### src/rtl/cpu_pkg.sv
// Shared definitions for the fetch-stage program counter: pc_control encodings,
// sequencer state encoding and default reset/exception vectors.
package cpu_pkg;

    localparam logic [2:0] PC_SEQ  = 3'b000;
    localparam logic [2:0] PC_J    = 3'b001;
    localparam logic [2:0] PC_JR   = 3'b010;
    localparam logic [2:0] PC_BR   = 3'b011;
    localparam logic [2:0] PC_ERET = 3'b100;

    typedef enum logic [1:0] {
        ST_BOOT = 2'd0,
        ST_RUN  = 2'd1,
        ST_HOLD = 2'd2
    } pc_state_e;

    localparam logic [31:0] DEF_RESET_VEC = 32'h0000_0000;
    localparam logic [31:0] DEF_EXC_VEC   = 32'h0000_0180;

    // Encodings 101-111 fall through to sequential fetch.
    function automatic logic is_redirect(input logic [2:0] ctrl, input logic taken);
        case (ctrl)
            PC_J, PC_JR, PC_ERET: is_redirect = 1'b1;
            PC_BR:                is_redirect = taken;
            default:              is_redirect = 1'b0;
        endcase
    endfunction

endpackage

### src/rtl/pc_target_calc.sv
// Combinational next-address logic: sequential pc, J/JR/BR/ERET targets,
// selected redirect target and the JR misalignment flag.
module pc_target_calc
    import cpu_pkg::*;
#(
    parameter int ADDR_W = 32
) (
    input  logic [ADDR_W-1:0] pc,
    input  logic [ADDR_W-1:0] epc,
    input  logic [2:0]        pc_control,
    input  logic [25:0]       jmp_addr,
    input  logic [15:0]       branch_offset,
    input  logic              branch_taken,
    input  logic [ADDR_W-1:0] reg_addr,
    output logic [ADDR_W-1:0] seq_pc,
    output logic [ADDR_W-1:0] target,
    output logic              redirect,
    output logic              jr_misalign_flag
);

    logic [ADDR_W-1:0] j_target;
    logic [ADDR_W-1:0] jr_target;
    logic [ADDR_W-1:0] br_target;
    logic [ADDR_W-1:0] br_off_ext;

    assign seq_pc = pc + ADDR_W'(4);

    // A 28-bit pc has no upper region bits to carry over into a J target.
    generate
        if (ADDR_W > 28) begin : g_j_region
            assign j_target = {seq_pc[ADDR_W-1:28], jmp_addr, 2'b00};
        end else begin : g_j_flat
            assign j_target = {jmp_addr, 2'b00};
        end
    endgenerate

    assign br_off_ext = {{(ADDR_W-18){branch_offset[15]}}, branch_offset, 2'b00};
    assign br_target  = seq_pc + br_off_ext;
    assign jr_target  = {reg_addr[ADDR_W-1:2], 2'b00};

    always_comb begin
        target           = seq_pc;
        redirect         = is_redirect(pc_control, branch_taken);
        jr_misalign_flag = 1'b0;
        case (pc_control)
            PC_J:    target = j_target;
            PC_JR: begin
                target           = jr_target;
                jr_misalign_flag = (reg_addr[1:0] != 2'b00);
            end
            PC_BR:   target = branch_taken ? br_target : seq_pc;
            PC_ERET: target = epc;
            default: target = seq_pc;
        endcase
    end

endmodule

### src/rtl/pc_sequencer.sv
// Fetch-stage program counter with valid/ready handshake, buffered redirects,
// exception entry/return. Define PC_DELAY_SLOT_EN for MIPS branch delay slots.
module pc_sequencer
    import cpu_pkg::*;
#(
    parameter int          ADDR_W    = 32,
    parameter logic [31:0] RESET_VEC = DEF_RESET_VEC,
    parameter logic [31:0] EXC_VEC   = DEF_EXC_VEC
) (
    input  logic              clk,
    input  logic              rst,
    input  logic [2:0]        pc_control,
    input  logic [25:0]       jmp_addr,
    input  logic [15:0]       branch_offset,
    input  logic              branch_taken,
    input  logic [ADDR_W-1:0] reg_addr,
    input  logic              exc_req,
    input  logic              fetch_ready,
    output logic              fetch_valid,
    output logic [ADDR_W-1:0] pc,
    output logic [ADDR_W-1:0] epc,
    output logic              jr_misalign
);

    // state   | meaning
    // BOOT    | first cycle after reset, no fetch presented
    // RUN     | fetching, nothing pending
    // HOLD    | fetching, redirect (or delay-slot target) waiting in pend_q

    localparam logic [ADDR_W-1:0] RST_PC = RESET_VEC[ADDR_W-1:0];
    localparam logic [ADDR_W-1:0] EXC_PC = EXC_VEC[ADDR_W-1:0];

    pc_state_e         state_q, state_d;
    logic [ADDR_W-1:0] pc_q, pc_d;
    logic [ADDR_W-1:0] epc_q, epc_d;
    logic [ADDR_W-1:0] pend_q, pend_d;
    logic              mis_q, mis_d;
`ifdef PC_DELAY_SLOT_EN
    logic              ds_q, ds_d;
`endif

    logic [ADDR_W-1:0] seq_pc;
    logic [ADDR_W-1:0] target;
    logic              redirect;
    logic              jr_mis_flag;
    logic              accept;

    pc_target_calc #(
        .ADDR_W(ADDR_W)
    ) u_target_calc (
        .pc               (pc_q),
        .epc              (epc_q),
        .pc_control       (pc_control),
        .jmp_addr         (jmp_addr),
        .branch_offset    (branch_offset),
        .branch_taken     (branch_taken),
        .reg_addr         (reg_addr),
        .seq_pc           (seq_pc),
        .target           (target),
        .redirect         (redirect),
        .jr_misalign_flag (jr_mis_flag)
    );

    assign accept = fetch_ready && (state_q != ST_BOOT);

    always_comb begin
        state_d = state_q;
        pc_d    = pc_q;
        epc_d   = epc_q;
        pend_d  = pend_q;
        mis_d   = 1'b0;
`ifdef PC_DELAY_SLOT_EN
        ds_d    = ds_q;
`endif
        case (state_q)
            ST_BOOT: state_d = ST_RUN;
            ST_RUN, ST_HOLD: begin
                mis_d = jr_mis_flag;
                if (exc_req) begin
                    epc_d   = pc_q;
                    pc_d    = EXC_PC;
                    pend_d  = '0;
                    state_d = ST_RUN;
`ifdef PC_DELAY_SLOT_EN
                    ds_d    = 1'b0;
`endif
                end else if (state_q == ST_RUN) begin
`ifdef PC_DELAY_SLOT_EN
                    if (accept && redirect) begin
                        // Delay slot: fetch pc+4 first, target goes next.
                        pc_d    = seq_pc;
                        pend_d  = target;
                        ds_d    = 1'b1;
                        state_d = ST_HOLD;
                    end else if (accept) begin
                        pc_d = seq_pc;
                    end else if (redirect) begin
                        pend_d  = target;
                        ds_d    = 1'b0;
                        state_d = ST_HOLD;
                    end
`else
                    if (accept) begin
                        pc_d = redirect ? target : seq_pc;
                    end else if (redirect) begin
                        pend_d  = target;
                        state_d = ST_HOLD;
                    end
`endif
                end else begin
`ifdef PC_DELAY_SLOT_EN
                    if (ds_q) begin
                        if (accept) begin
                            pc_d    = pend_q;
                            ds_d    = 1'b0;
                            state_d = ST_RUN;
                        end
                    end else if (accept) begin
                        // Stalled redirect now accepted: it still owes a delay slot.
                        pc_d   = seq_pc;
                        pend_d = redirect ? target : pend_q;
                        ds_d   = 1'b1;
                    end else if (redirect) begin
                        pend_d = target;
                    end
`else
                    if (accept) begin
                        pc_d    = redirect ? target : pend_q;
                        state_d = ST_RUN;
                    end else if (redirect) begin
                        pend_d = target;
                    end
`endif
                end
            end
            default: state_d = ST_BOOT;
        endcase
    end

    always_ff @(posedge clk) begin
        if (!rst) begin
            state_q <= ST_BOOT;
            pc_q    <= RST_PC;
            epc_q   <= '0;
            pend_q  <= '0;
            mis_q   <= 1'b0;
`ifdef PC_DELAY_SLOT_EN
            ds_q    <= 1'b0;
`endif
        end else begin
            state_q <= state_d;
            pc_q    <= pc_d;
            epc_q   <= epc_d;
            pend_q  <= pend_d;
            mis_q   <= mis_d;
`ifdef PC_DELAY_SLOT_EN
            ds_q    <= ds_d;
`endif
        end
    end

    assign fetch_valid = (state_q != ST_BOOT);
    assign pc          = pc_q;
    assign epc         = epc_q;
    assign jr_misalign = mis_q;

endmodule

### config.mk
export PLATFORM = ihp-sg13g2
export DESIGN_NAME = pc_sequencer
export DESIGN_NICKNAME = d
export VERILOG_FILES = /design/src/rtl/cpu_pkg.sv /design/src/rtl/pc_target_calc.sv /design/src/rtl/pc_sequencer.sv
export SDC_FILE = /design/constraint.sdc
export NUM_CORES = 1
export LEC_CHECK = 0
export ABC_CLOCK_PERIOD_IN_PS = 2500
export BUFFER_PORTS_ARGS = -buffer_cell sg13g2_buf_4
export CORE_AREA = 24 24 199 202
export CTS_BUF_LIST = sg13g2_buf_8
export CTS_CLUSTER_SIZE = 5
export DETAILED_ROUTE_END_ITERATION = 8
export DIE_AREA = 0 0 223 226
export PLACE_DENSITY_LB_ADDON = 0.08
export SYNTH_ARGS = -nofsm -noshare
export SYNTH_HDL_FRONTEND = slang
export SYNTH_SLANG_ARGS = --single-unit
### constraint.sdc
create_clock -name clk -period 2.5 [get_ports clk]
set_input_delay 0.5 -clock clk [delete_from_list [all_inputs] [get_ports clk]]
set_output_delay 0.5 -clock clk [all_outputs]
set_load 0.05 [all_outputs]
==> results of run 1 <==
per-stage QoR:
stage | instances | total power [mW] | util (%) | area, µm² | setup TNS, ns
after floorplan | 1358 | 2.91 | - | 17300 | -0.0473
after global placement | 1616 | 3.21 | 64.7 | 19700 | -7.54
after detailed placement | 1616 | 3.22 | 64.7 | 19700 | -11.44
after CTS | 1701 | 4.22 | 68.1 | 20700 | -0.0933
after global routing | 1701 | 4.40 | 68.5 | 20800 | -13.03
final | 1701 | 4.25 | 68.5 | 20800 | -7.99
report_power, final:
group | switching [mW] | internal [mW] | total (mW)
clock network | 0.452 | 0.515 | 0.968
registers | 0.0452 | 2.21 | 2.25
logic | 0.630 | 0.397 | 1.03
path summary, 6_finish.rpt:
path,end,slack (ns),cells past startpoint
max,pend_q[29],-0.25,19
min,pend_q[21],0.29,2
max reg2reg,pend_q[29],-0.18,18
min reg2reg,pend_q[21],0.29,2
worst reg2reg max path, stage by stage (launching register included):
cell	delay, ns
dfrbpq_2	0.21
o21ai_1	0.11
buf_1	0.09
a221oi_1	0.21
buf_2	0.14
a21oi_2	0.05
or4_1	0.23
buf_1	0.09
o21ai_1	0.12
a221oi_1	0.21
buf_1	0.12
or3_1	0.21
a221oi_1	0.20
buf_1	0.13
o21ai_1	0.10
buf_1	0.10
a21oi_2	0.07
nor4_2	0.05
o21ai_1	0.09
cell usage in the layout (no fill, tap or decap), types with 32 or more instances in the layout:
master    instances
a21oi_1         107
a221oi_1         50
a22oi_1          79
and2_1           34
buf_1           267
buf_2            32
buf_4           148
dfrbpq_1         92
inv_1            55
nand2_1          95
nand3_1          67
nor2_1          136
nor3_1           33
o21ai_1         111
tiehi            99
xnor2_1          39
per-layer routing:
| metal | GRT usage [%] | vias to the layer above |
|---|---|---|
| Metal1 | - | 5351 |
| Metal2 | 28.6 | 5056 |
| Metal3 | 23.1 | 561 |
| Metal4 | 0.466 | 33 |
| Metal5 | 0.358 | - |
cells by family after synthesis:
family                    Yosys count
and+or+nand+nor                   521
DFF                                99
xor gates and xnor gates           50
other                               1
buffers and inverters             185
muxes                              14
AOI/OAI and AO/OA                 390
state kept, by name, summed over array words and instances, names as in the netlist:
signal and count:
pc 32, pend_q 32, jr_misalign 1, state_q 2
epc 32
cell type report:
type / count / area [µm²] / area share (%)
multi-input cells: 975 / 9920 / 47.7
flip-flops and latches: 99 / 4860 / 23.4
repair buffers: 454 / 4580 / 22.0
tie cells: 99 / 719 / 3.45
clock buffers: 17 / 401 / 1.93
inverters: 42 / 232 / 1.12
clock inverters: 15 / 81.6 / 0.392
what timing repair did:
action                                  CTS  global route
endpoints found under the setup margin   36            48
hold buffers                              0             0
cloned                                    0             0
pin swaps                                53            47
resized for setup                        28            19
setup buffers                            54            11
==> flow_summary.toml, run 1 <==
[status]
status = "complete, but fails checks"
failed_checks = "max-fanout violations, negative setup slack"

[power_and_ir_drop]
p_leak_nw = 705
cellPowerDensity_nw_per_um2 = 204
ir_worst_vdd_mv = 7.12

[logic_synthesis]
yosysMostFrequentCell = "nor2_1"
ys.flop_type = "dfrbpq_1"
yosys.area.top_type = "dfrbpq_1"
ys_seq_area_share_pct = 29.2
ys_types = 44
avgSynthCellArea_um2 = 13.2
ys_warn_count = 1
synth_mux_area_share_pct = 1.65
synth_area_leaders = "dfrbpq_1 (29%), a21oi_1 (6.7%), o21ai_1 (6.1%), nor2_1 (6.0%), a22oi_1 (5.2%)"
synth_top_area_share_pct = 29.2
synthXorXnorAreaFrac_pct = 4.38
synth_compound_gate_area_share_pct = 24.5
ys_ff_latch = 99
yosys-top-cells-count = "nor2_1 (138), a21oi_1 (122), o21ai_1 (111)"
netlist_area_um2 = 16600
synth_simple_gate_area_share_pct = 28.2
synth_comb_area_leader = "simple AND/OR/NAND/NOR gates"
postSynthCellCount = 1260

[route]
drt-wirelength-per-cell_um = 29.4
wirelength_mm = 50.0
initialDrtViolationCount = 846
post-route-drc-count = 0
metal4_length_mm = 3.24
wl_metal3_mm = 24.2
via_per_inst = 6.47
firstDrtPassIters = 5
via_count = 11000
ant_nets = 0
metal2_length_mm = 22.0
routed.top_layer = "Metal5"

[grt]
antenna_found_initial = 0
grt_pass1_vias = 10800
grt_remaining_overflow = 0
grt_max_degree = 17
grt_use_total_pct = 13.0
grt_pass1_wl_mm = 74.7

[die]
tapCellCount = 0
rows = 46
die_w_um = 223
initial_core_util_pct = 54.6
die_area_um2 = 50400
die_y_um = 226
core_um2 = 30400
ios = 148

[finish]
n_antenna_cell = 0
syn_to_final_growth_pct = 25.4
nNetsFinal = 1770
layout-drive-gt1-share_pct = 15.7
n_fill_cell = 1638

[sta]
fin_crit_sh_pct = 110
setup_ws_ns = -0.254
fin_crit_ns = 2.75
hold_violations = 0
slew_headroom_pct = 78.0
final-max-slew-violation-count = 0
worst_hold_slack_ns = 0.293
tightestPinTransition_ns = 0.552
drv_fanout = 1
clock_skew_ns = 0.00902
setup_viol = 44
fmax_mhz = 363
rsz0062_at_grt = "true"

[worst_hold_path]
hp-start = "pend_q[21]"
min_path_type = "flip-flop to flip-flop"

[setup_path]
crit_family = "compound AO/OA/AOI/OAI gates"
worstSetupPathType = "input port to flip-flop"
worstReg2RegStart = "pc[2]"
path_max_fanout = 5
crit_start = "branch_offset[0]"
cp-start-kind = "input port"
worstSetupEndpointType = "flip-flop"
crit_path_frequent_cell = "buf_1"
path_buf_inv = 7
cp_slowest_cell = "or4_1"
crit_required_ns = 2.59
crit_arrival_ns = 2.85
cp_slowest_stage_delay_ns = 0.23
cp_cell_sequence = "buf_16, o21ai_1, buf_1, a221oi_1, buf_2, a21oi_2, or4_1, buf_1, o21ai_1, a221oi_1, buf_1, or3_1, a221oi_1, buf_1, o21ai_1, buf_1, a21oi_2, nor4_2, o21ai_1"

[clocking]
numCtsBuffers = 17
cts_tree = "built"
clkTransAtPathRegs_ns = 0.04
cts_root_buffer = "buf_8"
cts-htree-levels = 4
insertion_delay_ns = 0.24
cts.sinks = 99
cts_buffer_depth = 2

[placement]
dp_hpwl_mm = 40.6
dp_slack_ns = -0.412
gp_congestion = 0.592
io_buffer_count = 147

[job]
cap_violations = 0
No activity file was read; power rests on OpenSTA's default activity.
==> run 2, diff against run 1 <==
- BUFFER_PORTS_ARGS: -buffer_cell sg13g2_buf_4 -> -buffer_cell sg13g2_buf_2
==> flow_summary.toml, run 2 (synthesized netlist as in run 1, its figures left out) <==
[status]
status = "complete, but fails checks"
failed_checks = "max-fanout violations, negative setup slack"

[sta]
fmax_mhz = 376
setup_tns_ns = -0.565
fin_crit_ns = 2.66
clock_skew_ns = 0.0145
fin_crit_sh_pct = 107
drv_fanout = 1
hold_violations = 0
setup_viol = 16
slew_headroom_pct = 82.2
tightestPinTransition_ns = 0.446
final-max-slew-violation-count = 0
setup_ws_ns = -0.163
rsz0062_at_grt = "true"

[clocking]
numCtsBuffers = 17
insertion_delay_ns = 0.25
cts-htree-levels = 4
cts_root_buffer = "buf_8"
cts_buffer_depth = 2
cts_tree = "built"
clkTransAtPathRegs_ns = 0.03
cts.sinks = 99
cts_hold_buffers = 0

[power_and_ir_drop]
p_total_mw = 4.23
p_leak_nw = 720
ir_worst_vdd_mv = 6.46
cellPowerDensity_nw_per_um2 = 210

[die]
tapCellCount = 0
die_w_um = 223
die_y_um = 226
initial_core_util_pct = 54.6
ios = 148
core_um2 = 30400
rows = 46
die_area_um2 = 50400

[grt]
grt_pass1_vias = 10600
grt_pass1_wl_mm = 73.7
busiest_layer = "Metal2"
grtUsagemetal3_pct = 22.9
grt_max_degree = 17
antenna_found_initial = 0
metal2_usage_pct = 28.1
grt_remaining_overflow = 0
grtUsagemetal4_pct = 0.726
grt_use_total_pct = 12.9

[route]
via_count = 10900
drt-wirelength-per-cell_um = 29.8
ant_nets = 0
wirelength_mm = 50.7
post-route-drc-count = 0
via_per_inst = 6.44
initialDrtViolationCount = 794
firstDrtPassIters = 4

[setup_path]
cp_slowest_cell = "a221oi_1"
worstSetupEndpointType = "flip-flop"
r2r_end = "pc[4]"
crit_required_ns = 2.62
crit_family = "buffers and inverters"
crit_path_frequent_cell = "buf_1"
path_buf_inv = 20
r2r_cells = 28
worstReg2RegStart = "pc[2]"
path_max_fanout = 4
cp-start-kind = "input port"
cp_slowest_stage_delay_ns = 0.16
reg2reg_slack_ns = -0.10
worstSetupPathType = "input port to flip-flop"
crit_arrival_ns = 2.79

[worst_hold_path]
whs_path_depth = 2
min_path_type = "flip-flop to flip-flop"
hold_end = "pend_q[31]"
hp-start = "pend_q[31]"

[placement]
dp_slack_ns = -0.290
gp_congestion = 0.567
io_buffer_count = 147
dp_hpwl_mm = 40.2

[finish]
layout_commonest_cell = "buf_1"
layout-drive-gt1-share_pct = 16.6
syn_to_final_growth_pct = 21.4
layout_common_cells = "buf_1 (260), buf_2 (175), nor2_1 (135), o21ai_1 (111), a21oi_1 (106)"
post-route-util_pct = 66.3
n_antenna_cell = 0
nNetsFinal = 1768
n_fill_cell = 1688

[job]
cap_violations = 0
## run 2: cell count changes in the layout (fill, tap and decap cells not counted), sizes merged
cell	before	now
buf	471	469
## run 2: worst max-delay path by stage
stage / from / endpoint / slack [ns] / depth (start not counted)
4_1_cts: branch_offset[1] / pend_q[10] / -0.01 / 17
6_report: branch_offset[0] / pc[4] / -0.16 / 29
3_5_place_dp: branch_offset[1] / pend_q[31] / -0.29 / 15
3_3_place_gp: branch_offset[0] / pend_q[31] / -0.21 / 15
5_1_grt: branch_offset[0] / pc[4] / -0.31 / 29
2_1_floorplan: branch_offset[0] / pc[28] / -0.02 / 16
## run 2: through the flow
step                      hold slack [ns]  cell area (µm²)  cells
after global placement              0.280            18900   1617
after detailed placement            0.285            18900   1617
after global routing                0.310            20100   1699
after floorplan                     0.268            17300   1358
final                               0.290            20100   1699
after CTS                           0.294            19500   1657
## run 2: power by group
part           switching, mW  internal, mW
Sequential            0.0418          2.21
Clock                  0.462         0.515
Combinational          0.639         0.367
Total                   1.14          3.09
## run 2: area by class of cell
| class | instances | area [µm²] | area share, % |
|---|---|---|---|
| clock inverters | 15 | 81.6 | 0.405 |
| repair buffers | 452 | 3860 | 19.1 |
| clock buffers | 17 | 401 | 1.99 |
| multi-input cells | 975 | 9990 | 49.6 |
| inverters | 42 | 232 | 1.15 |
| flip-flops and latches | 99 | 4860 | 24.1 |
| tie cells | 99 | 719 | 3.57 |
## run 2: per-layer routing
metal / wire length [µm] / share of wire [%]
Metal3: 24500 / 48
Metal5: 248 / 0.49
Metal4: 3950 / 7.8
Metal2: 22000 / 43
## run 2: timing repair
| action | CTS | global route |
|---|---|---|
| setup buffers | 8 | 42 |
| gates resized for setup | 8 | 52 |
| pin swaps | 21 | 77 |
| endpoints found under the setup margin | 19 | 44 |
## run 2: tightest hold or removal path, stage by stage (launching register included)
cell	delay (ns)
dfrbpq_1	0.18
nand3_1	0.04
o21ai_1	0.04
==> run 3, diff against run 2 <==
- CELL_PAD_IN_SITES_DETAIL_PLACEMENT: default -> 0
- CELL_PAD_IN_SITES_GLOBAL_PLACEMENT: default -> 1
- CORE_AREA: 24 24 199 202 -> 24 24 224 227
- DIE_AREA: 0 0 223 226 -> 0 0 248 251
==> flow_summary.toml, run 3 (synthesized netlist as in run 1, its figures left out) <==
[finish]
nNetsFinal = 1806
post-route-util_pct = 51.0
post-route-cell-area_um2 = 20400
layout_commonest_cell = "buf_1"
multi_input_comb_area_um2 = 9950
layout_common_cells = "buf_1 (294), buf_2 (174), nor2_1 (137), o21ai_1 (111), a21oi_1 (108)"
n_antenna_cell = 0
syn_to_final_growth_pct = 22.9
layout-drive-gt1-share_pct = 16.1
n_fill_cell = 2563
instances_no_fill = 1737
seqCellArea_um2 = 4860

[setup_path]
cp_slowest_stage_delay_ns = 0.17
worstSetupPathType = "input port to flip-flop"
path_max_fanout = 3
crit_required_ns = 2.62
worstSetupEndpointType = "flip-flop"
cp_slowest_cell = "a221oi_1"
crit_arrival_ns = 2.76
cp-start-kind = "input port"
crit_path_frequent_cell = "buf_1"
crit_family = "buffers and inverters"
reg2reg_slack_ns = -0.05
path_buf_inv = 20

[placement]
dp_hpwl_mm = 42.3
dp_slack_ns = -0.278
gp_congestion = 0.536
dp_cells = 1642
io_buffer_count = 147
dpl-instance-area_um2 = 19100

[die]
rows = 53
tapCellCount = 0
die_y_um = 251
die_w_um = 248
die_area_um2 = 62200
initial_core_util_pct = 41.5
core_um2 = 40000
ios = 148

[clocking]
numCtsBuffers = 17
cts-htree-levels = 4
cts_root_buffer = "buf_8"
clkTransAtPathRegs_ns = 0.03
cts_tree = "built"
cts_buffer_depth = 2
cts.sinks = 99
insertion_delay_ns = 0.25

[sta]
setup_ws_ns = -0.133
setup_viol = 20
tightestPinTransition_ns = 0.545
final-max-slew-violation-count = 0
fmax_mhz = 380
setup_tns_ns = -0.758
rsz0062_at_grt = "true"
fin_crit_sh_pct = 105
hold_violations = 0
clock_skew_ns = 0.0123
slew_headroom_pct = 78.3
fin_crit_ns = 2.63
drv_fanout = 1

[grt]
grt_use_total_pct = 10.9
grt_pass1_vias = 10500
grt_pass1_wl_mm = 77.3
antenna_found_initial = 0
grt_remaining_overflow = 0
grt_max_degree = 17

[route]
via_per_inst = 6.23
ant_nets = 0
wirelength_mm = 52.6
initialDrtViolationCount = 648
post-route-drc-count = 0
firstDrtPassIters = 5
via_count = 10800
drt-wirelength-per-cell_um = 30.3

[power_and_ir_drop]
cellPowerDensity_nw_per_um2 = 208
p_leak_nw = 1290
ir_worst_vdd_mv = 4.94

[status]
status = "complete, but fails checks"
failed_checks = "max-fanout violations, negative setup slack"

[job]
cap_violations = 0

[worst_hold_path]
min_path_type = "flip-flop to flip-flop"
-- run 3: changes by cell type in the layout (fill, tap and decap cells not counted), moves of 2 or more --
cell     change
nor4_1       +2
a21oi_1      +2
nor4_2       -2
buf_4        +4
buf_1       +34
buf_8        +2
nor2_1       +2
a21oi_2      -2
nor2_2       -2
-- run 3: layout make-up --
cell class | instances | share of cell area (%)
Clock buffer | 17 | 1.97
Clock inverter | 15 | 0.400
Inverter | 42 | 1.14
Sequential cell | 99 | 23.8
Tie cell | 99 | 3.52
Multi-Input combinational cell | 975 | 48.8
Timing Repair Buffer | 490 | 20.4
-- run 3: worst reg2reg max path, delay by kind of cell (launching register included) --
kind	cells	stage delay (ns)
buffers and inverters	19	1.32
flip-flops	1	0.22
AND/OR/NAND/NOR	4	0.28
AO/OA/AOI/OAI	5	0.59
-- run 3: layer usage --
layer	up-vias	wire, µm	GRT usage (%)
Metal1	5433	-	-
Metal2	4995	26000	26.7
Metal4	2	2720	0.162
Metal3	396	23900	17.9
Metal5	-	3	0
-- run 3: where the power goes --
part | switching, mW | internal (mW)
clock | 0.473 | 0.515
combinational | 0.641 | 0.368
sequential | 0.0392 | 2.21
total | 1.15 | 3.09
-- run 3: worst paths after layout --
path	start	to	cells past startpoint
setup / recovery	branch_offset[0]	pc[4]	29
hold / removal	pend_q[29]	pend_q[29]	2
setup reg to reg	pc[2]	pc[4]	28
hold reg to reg	pend_q[29]	pend_q[29]	2
-- run 3: repair_timing --
item                                    in CTS  in global routing
gates resized for setup                      3                 49
pin swaps                                   10                 82
hold buffers                                 0                  0
endpoints found under the setup margin      21                 46
setup buffers                                9                 57
-- run 3: metrics by stage --
stage               hold slack (ns)  power, mW
floorplan                     0.268       2.91
global route                  0.316       4.43
detailed placement            0.288       3.20
finish                        0.297       4.25
CTS                           0.298       4.20
global placement              0.279       3.20
